### src/rtl/dbg_reg_acc_ctrl.sv
// dbg_reg_acc_ctrl: sequences debug abstract register commands onto the decode-stage GPR/CSR port.
// Rev 1.0
`default_nettype none
module dbg_reg_acc_ctrl #(
  parameter int CSR_LAT = 2,
  parameter int CNT_W   = 4
) (
  input  logic        clk,
  input  logic        rstn,
  input  logic        halted,
  input  logic        cmd_valid,
  output logic        cmd_ready,
  input  logic        cmd_wr,
  input  logic [15:0] cmd_regno,
  input  logic [31:0] cmd_wdata,
  output logic        rsp_valid,
  input  logic        rsp_ready,
  output logic [31:0] rsp_rdata,
  output logic [2:0]  rsp_err,
  output logic        busy,
  output logic [11:0] dbg_addr,
  output logic [31:0] dbg_wdata,
  output logic        dbg_gpr_rd,
  output logic        dbg_gpr_wr,
  output logic        dbg_csr_rd,
  output logic        dbg_csr_wr,
  input  logic [31:0] dbg_gpr_out,
  input  logic [31:0] dbg_csr_out,
  input  logic        dbg_csr_ill
);

  typedef enum logic [1:0] {S_IDLE, S_ACC, S_WAIT, S_RESP} state_t;

  localparam logic [2:0] c_ERR_OK   = 3'd0;
  localparam logic [2:0] c_ERR_REG  = 3'd2;
  localparam logic [2:0] c_ERR_EXC  = 3'd3;
  localparam logic [2:0] c_ERR_HALT = 3'd4;

  state_t             r_state, w_state_d;
  logic               r_cmd_ready;
  logic               r_wr, r_is_gpr;
  logic [CNT_W-1:0]   r_cnt;
  logic [31:0]        r_rdata;
  logic [2:0]         r_err;
  logic [11:0]        r_addr;
  logic [31:0]        r_wdata;
  logic [3:0]         r_strb;   // {gpr_rd, gpr_wr, csr_rd, csr_wr}

  logic w_accept, w_is_csr, w_is_gpr, w_csr_done;

  assign w_accept = cmd_valid & r_cmd_ready;
  assign w_is_csr = (cmd_regno[15:12] == 4'h0);
  assign w_is_gpr = (cmd_regno[15:5] == 11'h080);
  assign w_csr_done = (r_state == S_WAIT) && (r_cnt == '0);

  always_comb begin
    w_state_d = r_state;
    case (r_state)
      S_IDLE: begin
        if (w_accept) begin
          if (!halted || !(w_is_csr || w_is_gpr)) w_state_d = S_RESP;
          else                                    w_state_d = S_ACC;
        end
      end
      S_ACC: begin
        if (!halted || r_is_gpr || (CSR_LAT == 0)) w_state_d = S_RESP;
        else                                       w_state_d = S_WAIT;
      end
      S_WAIT: begin
        if (!halted || (r_cnt == '0)) w_state_d = S_RESP;
      end
      S_RESP: begin
        if (rsp_ready) w_state_d = S_IDLE;
      end
      default: w_state_d = S_IDLE;
    endcase
  end

  always_ff @(posedge clk) begin
    if (!rstn) r_state <= S_IDLE;
    else       r_state <= w_state_d;
  end

  always_ff @(posedge clk) begin
    if (!rstn) begin
      r_cmd_ready <= 1'b0;
      r_wr        <= 1'b0;
      r_is_gpr    <= 1'b0;
      r_cnt       <= '0;
      r_rdata     <= '0;
      r_err       <= '0;
      r_addr      <= '0;
      r_wdata     <= '0;
      r_strb      <= '0;
    end else begin
      r_cmd_ready <= (w_state_d == S_IDLE);
      r_strb      <= '0;
      case (r_state)
        S_IDLE: begin
          if (w_accept) begin
            r_wr     <= cmd_wr;
            r_is_gpr <= w_is_gpr;
            r_rdata  <= '0;
            if (!halted) begin
              r_err <= c_ERR_HALT;
            end else if (!(w_is_csr || w_is_gpr)) begin
              r_err <= c_ERR_REG;
            end else begin
              r_err   <= c_ERR_OK;
              r_addr  <= w_is_gpr ? {7'b0, cmd_regno[4:0]} : cmd_regno[11:0];
              r_wdata <= cmd_wdata;
              r_strb  <= {w_is_gpr & ~cmd_wr, w_is_gpr & cmd_wr,
                          w_is_csr & ~cmd_wr, w_is_csr & cmd_wr};
            end
          end
        end
        S_ACC: begin
          if (!halted) begin
            r_err   <= c_ERR_HALT;
            r_rdata <= '0;
          end else if (r_is_gpr) begin
            if (!r_wr) r_rdata <= dbg_gpr_out;
          end else if (CSR_LAT == 0) begin
            r_err   <= dbg_csr_ill ? c_ERR_EXC : c_ERR_OK;
            r_rdata <= (dbg_csr_ill || r_wr) ? 32'h0 : dbg_csr_out;
          end else begin
            r_cnt <= CNT_W'(CSR_LAT - 1);
          end
        end
        S_WAIT: begin
          // Halt loss takes priority over a CSR exception reported at the same time.
          if (!halted) begin
            r_err   <= c_ERR_HALT;
            r_rdata <= '0;
          end else if (w_csr_done) begin
            r_err   <= dbg_csr_ill ? c_ERR_EXC : c_ERR_OK;
            r_rdata <= (dbg_csr_ill || r_wr) ? 32'h0 : dbg_csr_out;
          end else begin
            r_cnt <= r_cnt - 1'b1;
          end
        end
        default: ;
      endcase
    end
  end

  assign cmd_ready  = r_cmd_ready;
  assign rsp_valid  = (r_state == S_RESP);
  assign busy       = (r_state != S_IDLE);
  assign rsp_rdata  = r_rdata;
  assign rsp_err    = r_err;
  assign dbg_addr   = r_addr;
  assign dbg_wdata  = r_wdata;
  assign dbg_gpr_rd = r_strb[3];
  assign dbg_gpr_wr = r_strb[2];
  assign dbg_csr_rd = r_strb[1];
  assign dbg_csr_wr = r_strb[0];

endmodule
`default_nettype wire

### config.mk
export PLATFORM = asap7
export DESIGN_NAME = dbg_reg_acc_ctrl
export DESIGN_NICKNAME = d
export VERILOG_FILES = /design/src/rtl/dbg_reg_acc_ctrl.sv
export SDC_FILE = /design/constraint.sdc
export NUM_CORES = 1
export LEC_CHECK = 0
export BUFFER_PORTS_ARGS = -buffer_cell BUFx4_ASAP7_75t_R
export CAP_MARGIN = 20
export CORE_ASPECT_RATIO = 0.75
export CORE_MARGIN = 1.2
export CORE_UTILIZATION = 49
export CORNER = TC
export CTS_CLUSTER_SIZE = 12
export DETAILED_ROUTE_END_ITERATION = 10
export PLACE_DENSITY = 0.81
export SLEW_MARGIN = 10
export SYNTH_ARGS = -nofsm -noshare
export SYNTH_HDL_FRONTEND = slang
export SYNTH_SLANG_ARGS = --single-unit
### constraint.sdc
# times in ps, capacitances in fF
create_clock -name clk -period 309 [get_ports clk]
set_input_delay 46.35 -clock clk [delete_from_list [all_inputs] [get_ports clk]]
set_output_delay 46.35 -clock clk [all_outputs]
set_load 5 [all_outputs]
Yosys cells after proc, flatten, opt, wreduce, memory -nomap -nowiden
Index checks and enable logic that the tools add are counted.
- bits in registers: 92
- input port bits: 119
- output and inout port bits: 86
- logic and storage cells: 79
- add/sub/neg operators: 1
- equal/unequal tests: 13
- mux-type cells: 28
- bitwise operators: 6
- reduce and logical (&&, ||, !) cells: 21
- operator list (operator ; count):
    $mux W32 ; 7
    $pmux W32 S3 ; 1
    $mux W4 ; 4
    $mux W3 ; 5
    $reduce_and A5 Y1 ; 3
    $mux W12 ; 1
    $mux W2 ; 6
    $ne A2 B2 Y1 const B ; 6
    $eq A11 B8 Y1 const B ; 1
    $ne A3 B3 Y1 const B ; 3
    $pmux W3 S3 ; 1
    $logic_not A4 Y1 ; 2
    $pmux W2 S4 ; 1
    $pmux W4 S2 ; 1
    $reduce_and A4 Y1 ; 2
    $and A1 B1 Y1 ; 5
    $logic_or A1 B1 Y1 ; 5
    $eq A2 B2 Y1 const B ; 2
    $logic_not A2 Y1 ; 2
    $reduce_bool A2 Y1 ; 2
    $sub A4 B1 Y4 const B ; 1
    $reduce_bool A3 Y1 ; 1
    $eq A2 B1 Y1 const B ; 1
    $logic_not A1 Y1 ; 2
    other kinds (4) ; 4

Logic depth before layout (Yosys ltp)
Gate-level depths: netlist (run 1).
- depth after elaboration: 8
- gate-level depth with buffers: 8
- depth with buffers taken out: 5

Worst setup path before layout (run 1)
Ideal clock, no wire load.
- path type: reg-to-reg
- start: register r_state[1]
- end: register r_wdata[20], in the netlist dbg_wdata[20]
- library setup time: 20.1 ps
- arrival time: 270.1 ps
- data required time: 288.9 ps
- path slack: 18.8 ps
- stages on the path, launching flop included: 9
- buffers on the path: 3
- period minus slack after synthesis: 290.2 ps
- cells stage by stage: DFFHQNx1 > BUFx4f > NAND2x2 > OR4x1 > OR3x1 > BUFx3 > BUFx3 > NAND2x1 > OA211x2
- word-level cells in the longest chain between the ends: 2
- RTL lines (element ; RTL line ; source):
    start: declaration ; 39 ; state_t r_state, w_state_d;
    start signal: assignment ; 81 ; else r_state <= w_state_d;
    $logic_not A2 Y1 ; 98 ; case (r_state)
    $reduce_and A4 Y1 (no source line) ; - ;
    end signal: assignment ; 111 ; r_wdata <= cmd_wdata;
    end: declaration ; 46 ; logic [31:0] r_wdata;
Every way passes these cells.
A chain may end at the register's enable or synchronous reset.

Worst setup path after layout (run 1)
- start: register r_state[0]
- end: register r_rdata[17], in the netlist rsp_rdata[17]
- word-level cells in the longest chain between the ends: 4
- elaborated cells between the ends (all ways): 11
- those cells by class: eq/ne: 6; mux: 1; reduce/logical: 4
- RTL lines (element ; RTL line ; source):
    $eq A2 B2 Y1 ; 54, 98 ;
    $logic_and A1 B1 Y1 ; 54 ; assign w_csr_done = (r_state == S_WAIT) && (r_cnt == '0);
    $ne A3 B3 Y1 (no source line) ; - ;
    $reduce_and A5 Y1 (no source line) ; - ;
    end signal: assignment ; 122 ; if (!r_wr) r_rdata <= dbg_gpr_out;
    end signal: assignment ; 125 ; r_rdata <= (dbg_csr_ill || r_wr) ? 32'h0 : dbg_csr_out;
    end signal: assignment ; 137 ; r_rdata <= (dbg_csr_ill || r_wr) ? 32'h0 : dbg_csr_out;
    end: declaration ; 43 ; logic [31:0] r_rdata;
Several ways; a longest one is shown, not always the timed one.

==> summary.md, run 1 <==
| Metric | Value |
|---|---|
| Post-DRT Antenna Nets | `0` |
| Row count | `35` |
| CTS tree | `done` |
| Via count | `5,021` |
| Share of cells above drive strength 1 | `0.544` |
| Seq/Total Area, Yosys | `0.438` |
| Wl on M2 | `~550 um` |
| Die width | `15.3 um` |
| Setup-failing EPs final | `0` |
| DPL Wire Length | `1140 um` |
| Synth top area share | `0.438` |
| Post-Syn Instances | `483` |
| Critical path endpoint category | `flip-flop` |
| Max IR drop VDD | `0.00579 V` |
| Netlist cell types | `29` |
| Relative slew slack | `0.682` |
| Final RePlAce weighted congestion | `0.561` |
| Dpl cells | `about 730` |
| M4 wire length | `between 150 and 200 um` |
| Max Cap Viol | `0` |
| Yosys reg bits | `92` |
| Layout Skew | `4.16 ps` |
| Port buffer count | `between 200 and 250` |
| Cell accounting for the most synthesized area | `DFFHQNx1` |
| Register-to-Register Path Depth | `6` |
| Wire per inst | `roughly 2.0 um` |
| Initial core utilization | `0.504` |
| Period utilisation layout | `0.965` |
| M3 WL | `647 um` |
| Yosys warning total | `1` |
| Power, Total | `1.60 mW` |
| Worst-path clk slew | `28 ps` |
| Core Area | `121 um^2` |
| Post-CTS Setup Bufs | `0` |
| Total Wirelength | `between 1000 and 1500 um` |
| PwrDens | `18,800 nW/um^2` |
| RSZ-0062 raised after global routing | `no` |
| Final nets | `792` |
| Setup TNS | `0 ps` |
| Fmax | `~3400 MHz` |
| Final Util | `0.700` |
| Main synth FF type | `DFFHQNx1` |
| Min Tclk post-route | `298 ps` |
| Critical path class | `flip-flop to flip-flop` |
| Synth async-reset ratio | `0` |
| Worst-skew pair later-pin latency | `65 ps` |
| Hold Vio Cnt, Final | `0` |
| DRC Markers | `0` |
| Pin count of the biggest net entering global routing | `59` |
| Max-slew violation count | `0` |
| Avg Cell Area, Syn | `0.127 um^2` |
| Final Instance Area | `85.0 um^2` |
| Top cells by area, synth | `DFFHQNx1 (44%), OA211x2 (16%), NAND2x1 (7.0%)` |
| IO Count | `approximately 210` |
| Number of global-route vias before repair | `between 4,000 and 5,000` |
| Worst Hold Path Cells | `2` |
| Crit Path Max Fanout | `32` |
| Diode count | `0` |
| CTS Buffer Depth | `2` |
| Final hold slack | `between 5 and 6 ps` |
| Worst slew pin tran | `102 ps` |
| Total gr overflow | `0` |
| Clk sink count | `between 90 and 100` |
| Synth Cell Area | `61.2 um^2` |
| Leak | `90.5 nW` |
| Die Span Y | `12.1 um` |
| CP arrival | `350 ps` |
| CTS H-tree depth | `3` |
| P&R area growth vs syn | `38.8%` |
| DR vias/cell | `6.71` |
| Post-DP Area | `82.0 um^2` |
| Non-Filler Instances | `748` |
| GR Util All Layers | `0.0971` |
| Syn_nets | `602` |
| Final worst slack | `10.7 ps` |
| Hold Crit Class | `input port to flip-flop` |
| Dpl ws | `about 0.34 ps` |
| WP data required | `361 ps` |
| Status | `finished, final reports clean` |
| Full die area | `185 um^2` |
| Cts bufs inserted | `9` |
| DR pass1 iterations | `4` |
| Global-route wire length before repair | `2370 um` |
| Drt first-iter violations | `120` |
| CP Launch Type | `flip-flop` |
| Root buf cell | `BUFx4` |
[metal layers]
layer | up-vias | GRT usage | part of all wire
M7 | - | 0 | 0
M6 | 0 | 0 | 0
M5 | 0 | 0.0480 | 0.085
M4 | 145 | 0.0401 | 0.11
M3 | 366 | 0.181 | 0.43
M2 | 2492 | 0.210 | 0.37
M1 | 2018 | - | -
[kinds of logic after synthesis]
| family | count (synthesis) | share of synthesized area |
|---|---|---|
| buffers and inverters | 138 | 0.130 |
| AOI/OAI and AO/OA | 137 | 0.261 |
| and+or+nand+nor | 116 | 0.171 |
| DFF | 92 | 0.438 |
[where the power goes]
part	internal (mW)	switching (mW)	total (mW)
Clock	0.194	0.122	0.316
Sequential	0.495	0.0263	0.521
Combinational	0.394	0.369	0.763
[final cells by class]
cell class / instances / area [um^2]
Timing Repair Buffer: 219 / 22.4
Clock buffer: 15 / 2.90
Sequential cell: 92 / 26.8
Multi-Input combinational cell: 253 / 26.4
Fill cell: 632 / 36.5
Clock inverter: 1 / 0.0729
Inverter: 98 / 4.30
Tap cell: 70 / 2.04
[timing repair]
| action | 4_1_cts | 5_1_grt |
|---|---|---|
| setup endpoints to repair | 0 | 6 |
| gates resized for setup | 0 | 1 |
| hold buffers | 0 | 0 |
[worst max-delay path, stage by stage (launching register included)]
cell and delay, ps:
DFFHQNx2 77, INVx1 27, OR4x1 40, AND4x2 44, BUFx6f 27, OR2x2 29
OA211x2 26
[registers in the layout (all words and copies together), names as in the netlist]
name	cells
dbg_wdata	32
rsp_rdata	32
dbg_addr	12
r_cnt	4
r_strb	4
rsp_err	3
r_state	2
cmd_ready	1
r_is_gpr	1
r_wr	1
[layout by cell type (no fill, tap or decap), types with 2 or more instances in the layout]
master / Yosys / routed
INVx1: 97 / 97
AND4x1: 5 / 5
OA21x2: 10 / 10
BUFx24: 0 / 4
AO21x1: 6 / 6
BUFx3: 8 / 11
OA211x2: 82 / 82
BUFx4f: 1 / 2
OR4x1: 5 / 5
OR2x2: 33 / 33
DFFHQNx1: 92 / 91
BUFx6f: 5 / 4
OR3x1: 6 / 6
AND3x1: 5 / 5
AO32x1: 32 / 32
BUFx4: 0 / 213
AND2x2: 3 / 3
OAI21x1: 3 / 3
NAND2x1: 49 / 49
NOR2x1: 6 / 6
[cell usage after synthesis (3+ instances only)]
| library cell | n |
|---|---|
| AND2x2 | 3 |
| AND3x1 | 5 |
| AND4x1 | 5 |
| AO21x1 | 6 |
| AO32x1 | 32 |
| BUFx2 | 25 |
| BUFx3 | 8 |
| BUFx6f | 5 |
| DFFHQNx1 | 92 |
| INVx1 | 97 |
| NAND2x1 | 49 |
| NOR2x1 | 6 |
| OA211x2 | 82 |
| OA21x2 | 10 |
| OAI21x1 | 3 |
| OR2x2 | 33 |
| OR3x1 | 6 |
| OR4x1 | 5 |
[path summary, 6_finish.rpt]
kind | startpoint | endpoint | slack [ps]
setup / recovery | r_state[0] | rsp_rdata[17] | 11
hold reg to reg | dbg_wdata[18] | dbg_wdata[18] | 67
setup reg to reg | r_state[0] | rsp_rdata[17] | 11
hold / removal | cmd_wr | r_strb[2] | 6
Power figures use the tool's default switching activity.
==> inputs of run 2 (changes only) <==
CELL_PAD_IN_SITES_DETAIL_PLACEMENT = 1   (was unset)
CELL_PAD_IN_SITES_GLOBAL_PLACEMENT = 1   (was unset)
CORE_UTILIZATION = 37   (was 49)
PLACE_DENSITY = unset   (was 0.81)
PLACE_DENSITY_LB_ADDON = 0.1   (was unset)
==> run 2 against run 1 <==
Compared with the run above: combinational power increased by 0.5%; count of clock-buffer cells in the layout shrank 3; register-to-register slack lost 3 ps; fmax decreased by 0.93%; critical endpoint is now dbg_wdata[23]; largest power group unchanged; non-clock buffer count up 3; global-route usage decreased by 1.4 points; first-iteration DRC count is 33% higher; critical path depth stayed put; power down 4.9%; wire length grew 8.4%; sequential cell count is the same.
==> summary.md, run 2 (synthesis gave the netlist of run 1 again) <==
| Metric | Value |
|---|---|
| Status | `finished, final reports clean` |
| Max-slew violation count | `0` |
| CTS tree | `done` |
| Row count | `40` |
| Hold Vio Cnt, Final | `0` |
| Worst-path clk slew | `29 ps` |
| Share of cells above drive strength 1 | `0.546` |
| Core Area | `160 um^2` |
| Leak | `89.3 nW` |
| Via count | `between 5,000 and 6,000` |
| Drt first-iter violations | `160` |
| DPL Wire Length | `1260 um` |
| Critical path endpoint category | `flip-flop` |
| Most frequent cells in the layout | `BUFx4 (213), INVx1 (97), DFFHQNx1 (91)` |
| Global-route wire length before repair | `2510 um` |
| Final nets | `795` |
| IO Count | `205` |
| Setup TNS | `0 ps` |
| RSZ-0062 raised after global routing | `no` |
| Max Cap Viol | `0` |
| R2r setup slk | `8 ps` |
| Worst Hold Path Cells | `3` |
| Final Instance Area | `84.6 um^2` |
| Final RePlAce weighted congestion | `0.555` |
| P&R area growth vs syn | `38.2%` |
| Crit Path Max Fanout | `52` |
| Seq. cell area | `roughly 27 um^2` |
| Final hold slack | `about 10 ps` |
| Register-to-Register Path Depth | `6` |
| DR vias/cell | `around 6.6` |
| WP data required | `363 ps` |
| Power, Total | `1.52 mW` |
| Non-Filler Instances | `761` |
| Full die area | `approximately 230 um^2` |
| DRC Markers | `0` |
| Total gr overflow | `0` |
| Min Tclk post-route | `between 300 and 400 ps` |
| Final worst slack | `7.92 ps` |
| Worst R2R End | `dbg_wdata[23]` |
| PwrDens | `between 15,000 and 20,000 nW/um^2` |
| Port buffer count | `204` |
| Initial core utilization | `0.383` |
| Root buf cell | `BUFx4` |
| Most common cell after layout, fill and taps aside | `BUFx4` |
| CP Launch Type | `flip-flop` |
| Final Util | `0.529` |
| Cts bufs inserted | `9` |
| Pin count of the biggest net entering global routing | `53` |
| CTS H-tree depth | `3` |
| DR pass1 iterations | `4` |
| Critical path class | `flip-flop to flip-flop` |
| Layout Skew | `4.20 ps` |
| Post-DRT Antenna Nets | `0` |
| Hold Crit Class | `input port to flip-flop` |
| Min-Delay Endpoint | `r_strb[1]` |
| Max IR drop VDD | `between 0.007 and 0.008 V` |
| Post-DP Area | `82.5 um^2` |
| Period utilisation layout | `0.974` |
| Wire per inst | `2.12 um` |
| Number of global-route vias before repair | `5,043` |
| Relative slew slack | `0.702` |
| Die width | `approximately 17 um` |
| Fill count | `1,151` |
| Diode count | `0` |
| Worst-skew pair later-pin latency | `66 ps` |
| Multi-input logic area | `26.4 um^2` |
| Hold path start | `cmd_regno[12]` |
| CTS Buffer Depth | `2` |
| CP arrival | `355 ps` |
| Worst slew pin tran | `95.5 ps` |
| Dpl cells | `744` |
| Die Span Y | `13.5 um` |
| Total Wirelength | `1620 um` |
| Setup-failing EPs final | `0` |
| Post-CTS Setup Bufs | `0` |
| Fmax | `3320 MHz` |
| Worst r2r src | `r_state[0]` |
| Clk sink count | `92` |
| Dpl ws | `approximately 0.037 ps` |
| GR Util All Layers | `0.0835` |
## run 2: final cells by class
type	count	area share
clock buffers	12	0.0181
clock inverters	4	0.00534
inverters	98	0.0509
multi-input cells	253	0.313
flip-flops and latches	92	0.317
well taps	80	0.0276
repair buffers	222	0.268
## run 2: how the worst max path moves through the flow
stage	to	start	slack [ps]
2_1_floorplan	dbg_wdata[20]	r_state[1]	19
4_1_cts	rsp_rdata[20]	r_state[0]	9
3_3_place_gp	dbg_addr[1]	cmd_regno[8]	7
6_report	dbg_wdata[23]	r_state[0]	8
3_5_place_dp	dbg_wdata[29]	cmd_regno[8]	0.04
5_1_grt	dbg_wdata[21]	r_state[0]	3
## run 2: per-layer routing
layer | routed length, um | track usage | part of all wire | vias up
M6 | 2 | 0 | 0.0012 | 0
M4 | 134 | 0.0376 | 0.083 | 141
M5 | 145 | 0.0432 | 0.090 | 2
M2 | 643 | 0.179 | 0.40 | 2586
M7 | 0 | 0 | 0 | -
M3 | 691 | 0.153 | 0.43 | 279
M1 | - | - | - | 2024
## run 2: power by group
part	total, mW	internal (mW)	switching, mW	leakage (nW)
sequential	0.522	0.495	0.0268	20.4
clock	0.232	0.102	0.130	2.58
combinational	0.767	0.398	0.369	66.3
## run 2: worst max-delay path, cell delays in order, from the launching register on
cell and delay, ps:
DFFHQNx2 75, NAND2x2 13, OR4x1 50, OR3x1 42, BUFx6f 38, NAND2x1 23, OA211x2 30
## run 2: timing repair
action	in CTS	in global routing
hold endpoints to repair	0	2
gates resized for setup	0	1
endpoints found under the setup margin	0	28
hold buffers	0	1
==> inputs of run 3 (changes only) <==
BUFFER_PORTS_ARGS = unset   (was -buffer_cell BUFx4_ASAP7_75t_R)
CORE_UTILIZATION = 47   (was 37)
DONT_BUFFER_PORTS = 1   (was unset)
==> run 3 against run 2 <==
Compared with the run above: via count shrank 11%; final cell count shrank 22%; core utilization is essentially flat; die area shrank 18%; first-iteration DRC count shrank 28%; power shrank 6.6%; highest routed layer is now M5.
==> summary.md, run 3 (synthesis gave the netlist of run 1 again) <==
| Metric | Value |
|---|---|
| Sequential Power Share | `0.366` |
| DR pass1 iterations | `3` |
| Final RePlAce weighted congestion | `about 0.54` |
| Critical path endpoint category | `flip-flop` |
| Diode count | `0` |
| Post-CTS Setup Bufs | `0` |
| Final nets | `about 640` |
| Number of global-route vias before repair | `4,502` |
| Worst slew pin tran | `between 70 and 80 ps` |
| Cells along the critical path | `BUFx3 -> INVx1 -> OR4x1 -> AND4x2 -> BUFx6f -> OR2x2 -> OA211x2` |
| GR Util All Layers | `0.0921` |
| CP Launch Type | `flip-flop` |
| Hold Vio Cnt, Final | `0` |
| CTS H-tree depth | `3` |
| Crit Path Max Fanout | `32` |
| P&R area growth vs syn | `10.3%` |
| Initial core utilization | `0.480` |
| IO Count | `205` |
| Max IR drop VDD | `approximately 0.0057 V` |
| Sw Ratio | `0.348` |
| CTS Buffer Depth | `2` |
| Setup TNS | `0 ps` |
| M2 usage | `0.200` |
| Total gr overflow | `0` |
| Worst path bufs/invs | `3` |
| Post-DRT Antenna Nets | `0` |
| Row count | `36` |
| Max Cap Viol | `0` |
| Gr busiest metal | `M2` |
| Root buf cell | `BUFx4` |
| Most frequent cells in the layout | `INVx1 (97), DFFHQNx1 (92), OA211x2 (82)` |
| Min Tclk post-route | `approximately 300 ps` |
| Leak | `61.9 nW` |
| Clock share of power | `0.203` |
| Final Instance Area | `between 60 and 70 um^2` |
| Post-CTS resize count | `0` |
| Int Pwr | `0.925 mW` |
| Cts bufs inserted | `9` |
| Most common cell after layout, fill and taps aside | `INVx1` |
| Port buffer count | `0` |
| Post-DP Area | `~61 um^2` |
| Share of cells above drive strength 1 | `0.410` |
| Combinational share of power | `0.431` |
| Period utilisation layout | `0.959` |
| Final hold slack | `5.39 ps` |
| Core Area | `128 um^2` |
| PwrDens | `21,000 nW/um^2` |
| Full die area | `191 um^2` |
| Hold Crit Class | `input port to flip-flop` |
| Global-route wire length before repair | `~2300 um` |
| Total Wirelength | `between 1000 and 1500 um` |
| Worst-path clk slew | `27 ps` |
| Largest delay share family, worst path | `simple AND/OR/NAND/NOR gates` |
| Critical path class | `flip-flop to flip-flop` |
| Pin count of the biggest net entering global routing | `72` |
| Die width | `15.6 um` |
| Wire per inst | `2.51 um` |
| DR vias/cell | `7.50` |
| Setup-failing EPs final | `0` |
| GR Layer Usage M4 | `0.0482` |
| Fmax | `3370 MHz` |
| Relative slew slack | `0.778` |
| GRT M3 Usage | `0.167` |
| Drt first-iter violations | `around 120` |
| CP max stage delay | `66 ps` |
| Via count | `4,475` |
| CTS tree | `done` |
| DRC Markers | `0` |
| CP arrival | `358 ps` |
| WP data required | `approximately 370 ps` |
| DPL Wire Length | `1030 um` |
| RSZ-0062 raised after global routing | `no` |
| Max stage delay cell, worst path | `DFFHQNx1` |
| Max-slew violation count | `0` |
| Layout Skew | `3.66 ps` |
| Die Span Y | `12.3 um` |
| Worst-skew pair later-pin latency | `~65 ps` |
| Clk sink count | `92` |
| P_sw | `0.494 mW` |
| Status | `finished, final reports clean` |
==> run 3: cell types whose count changed in the layout (fill, tap and decap cells not counted), sizes merged <==
cell | previous run | this run
BUF | 234 | 81
INV | 102 | 99
==> run 3: layout make-up <==
type	instances	area, um^2
sequential	92	26.8
fill	891	60.0
multi-input combinational	253	26.4
tap	72	2.10
clock buffer	15	2.52
clock inverter	1	0.117
timing repair buffer	66	5.21
inverter	98	4.30
==> run 3: worst reg2reg max path, delay by kind of cell (launching register included) <==
family,cells,stage delay (ps)
AND/OR/NAND/NOR,3,112
buffers and inverters,3,79
flip-flops,1,66
AO/OA/AOI/OAI,1,35
==> run 3: power by group through the flow <==
stage	clock, mW	sequential (mW)	combinational (mW)
after floorplan	0	0.534	0.563
after detailed placement	0	0.538	0.602
after CTS	0.292	0.520	0.616
after global placement	0	0.537	0.594
final	0.288	0.520	0.612
after global routing	0.303	0.524	0.639
==> run 3: through the flow <==
stage | power (mW) | instances | worst slack [ps] | util
finish | 1.42 | 597 | 12.6 | 0.529
floorplan | 1.10 | 483 | 18.8 | -
CTS | 1.43 | 595 | 16.5 | 0.528
detailed placement | 1.14 | 530 | 21.4 | 0.480
global placement | 1.13 | 530 | 29.9 | 0.480
global route | 1.46 | 597 | 8.14 | 0.529
==> run 3: path summary, 6_finish.rpt <==
path,startpoint,to,slack [ps],depth (start not counted)
min reg2reg,r_cnt[3],r_cnt[3],80,2
max reg2reg,r_state[0],rsp_rdata[17],13,7
min,cmd_wr,r_strb[3],5,3
max,r_state[0],rsp_rdata[17],13,7
==> run 3: layer usage <==
| layer | vias to the layer above | wire [um] |
|---|---|---|
| M7 | - | 0 |
| M5 | 0 | 110 |
| M3 | 324 | 646 |
| M1 | 1712 | - |
| M6 | 0 | 0 |
| M4 | 122 | 171 |
| M2 | 2317 | 569 |
==> run 3: timing repair <==
item                                   in CTS  in global routing
endpoints found under the hold margin      52                  9
setup endpoints to repair                   0                  0
hold buffers                               49                  2
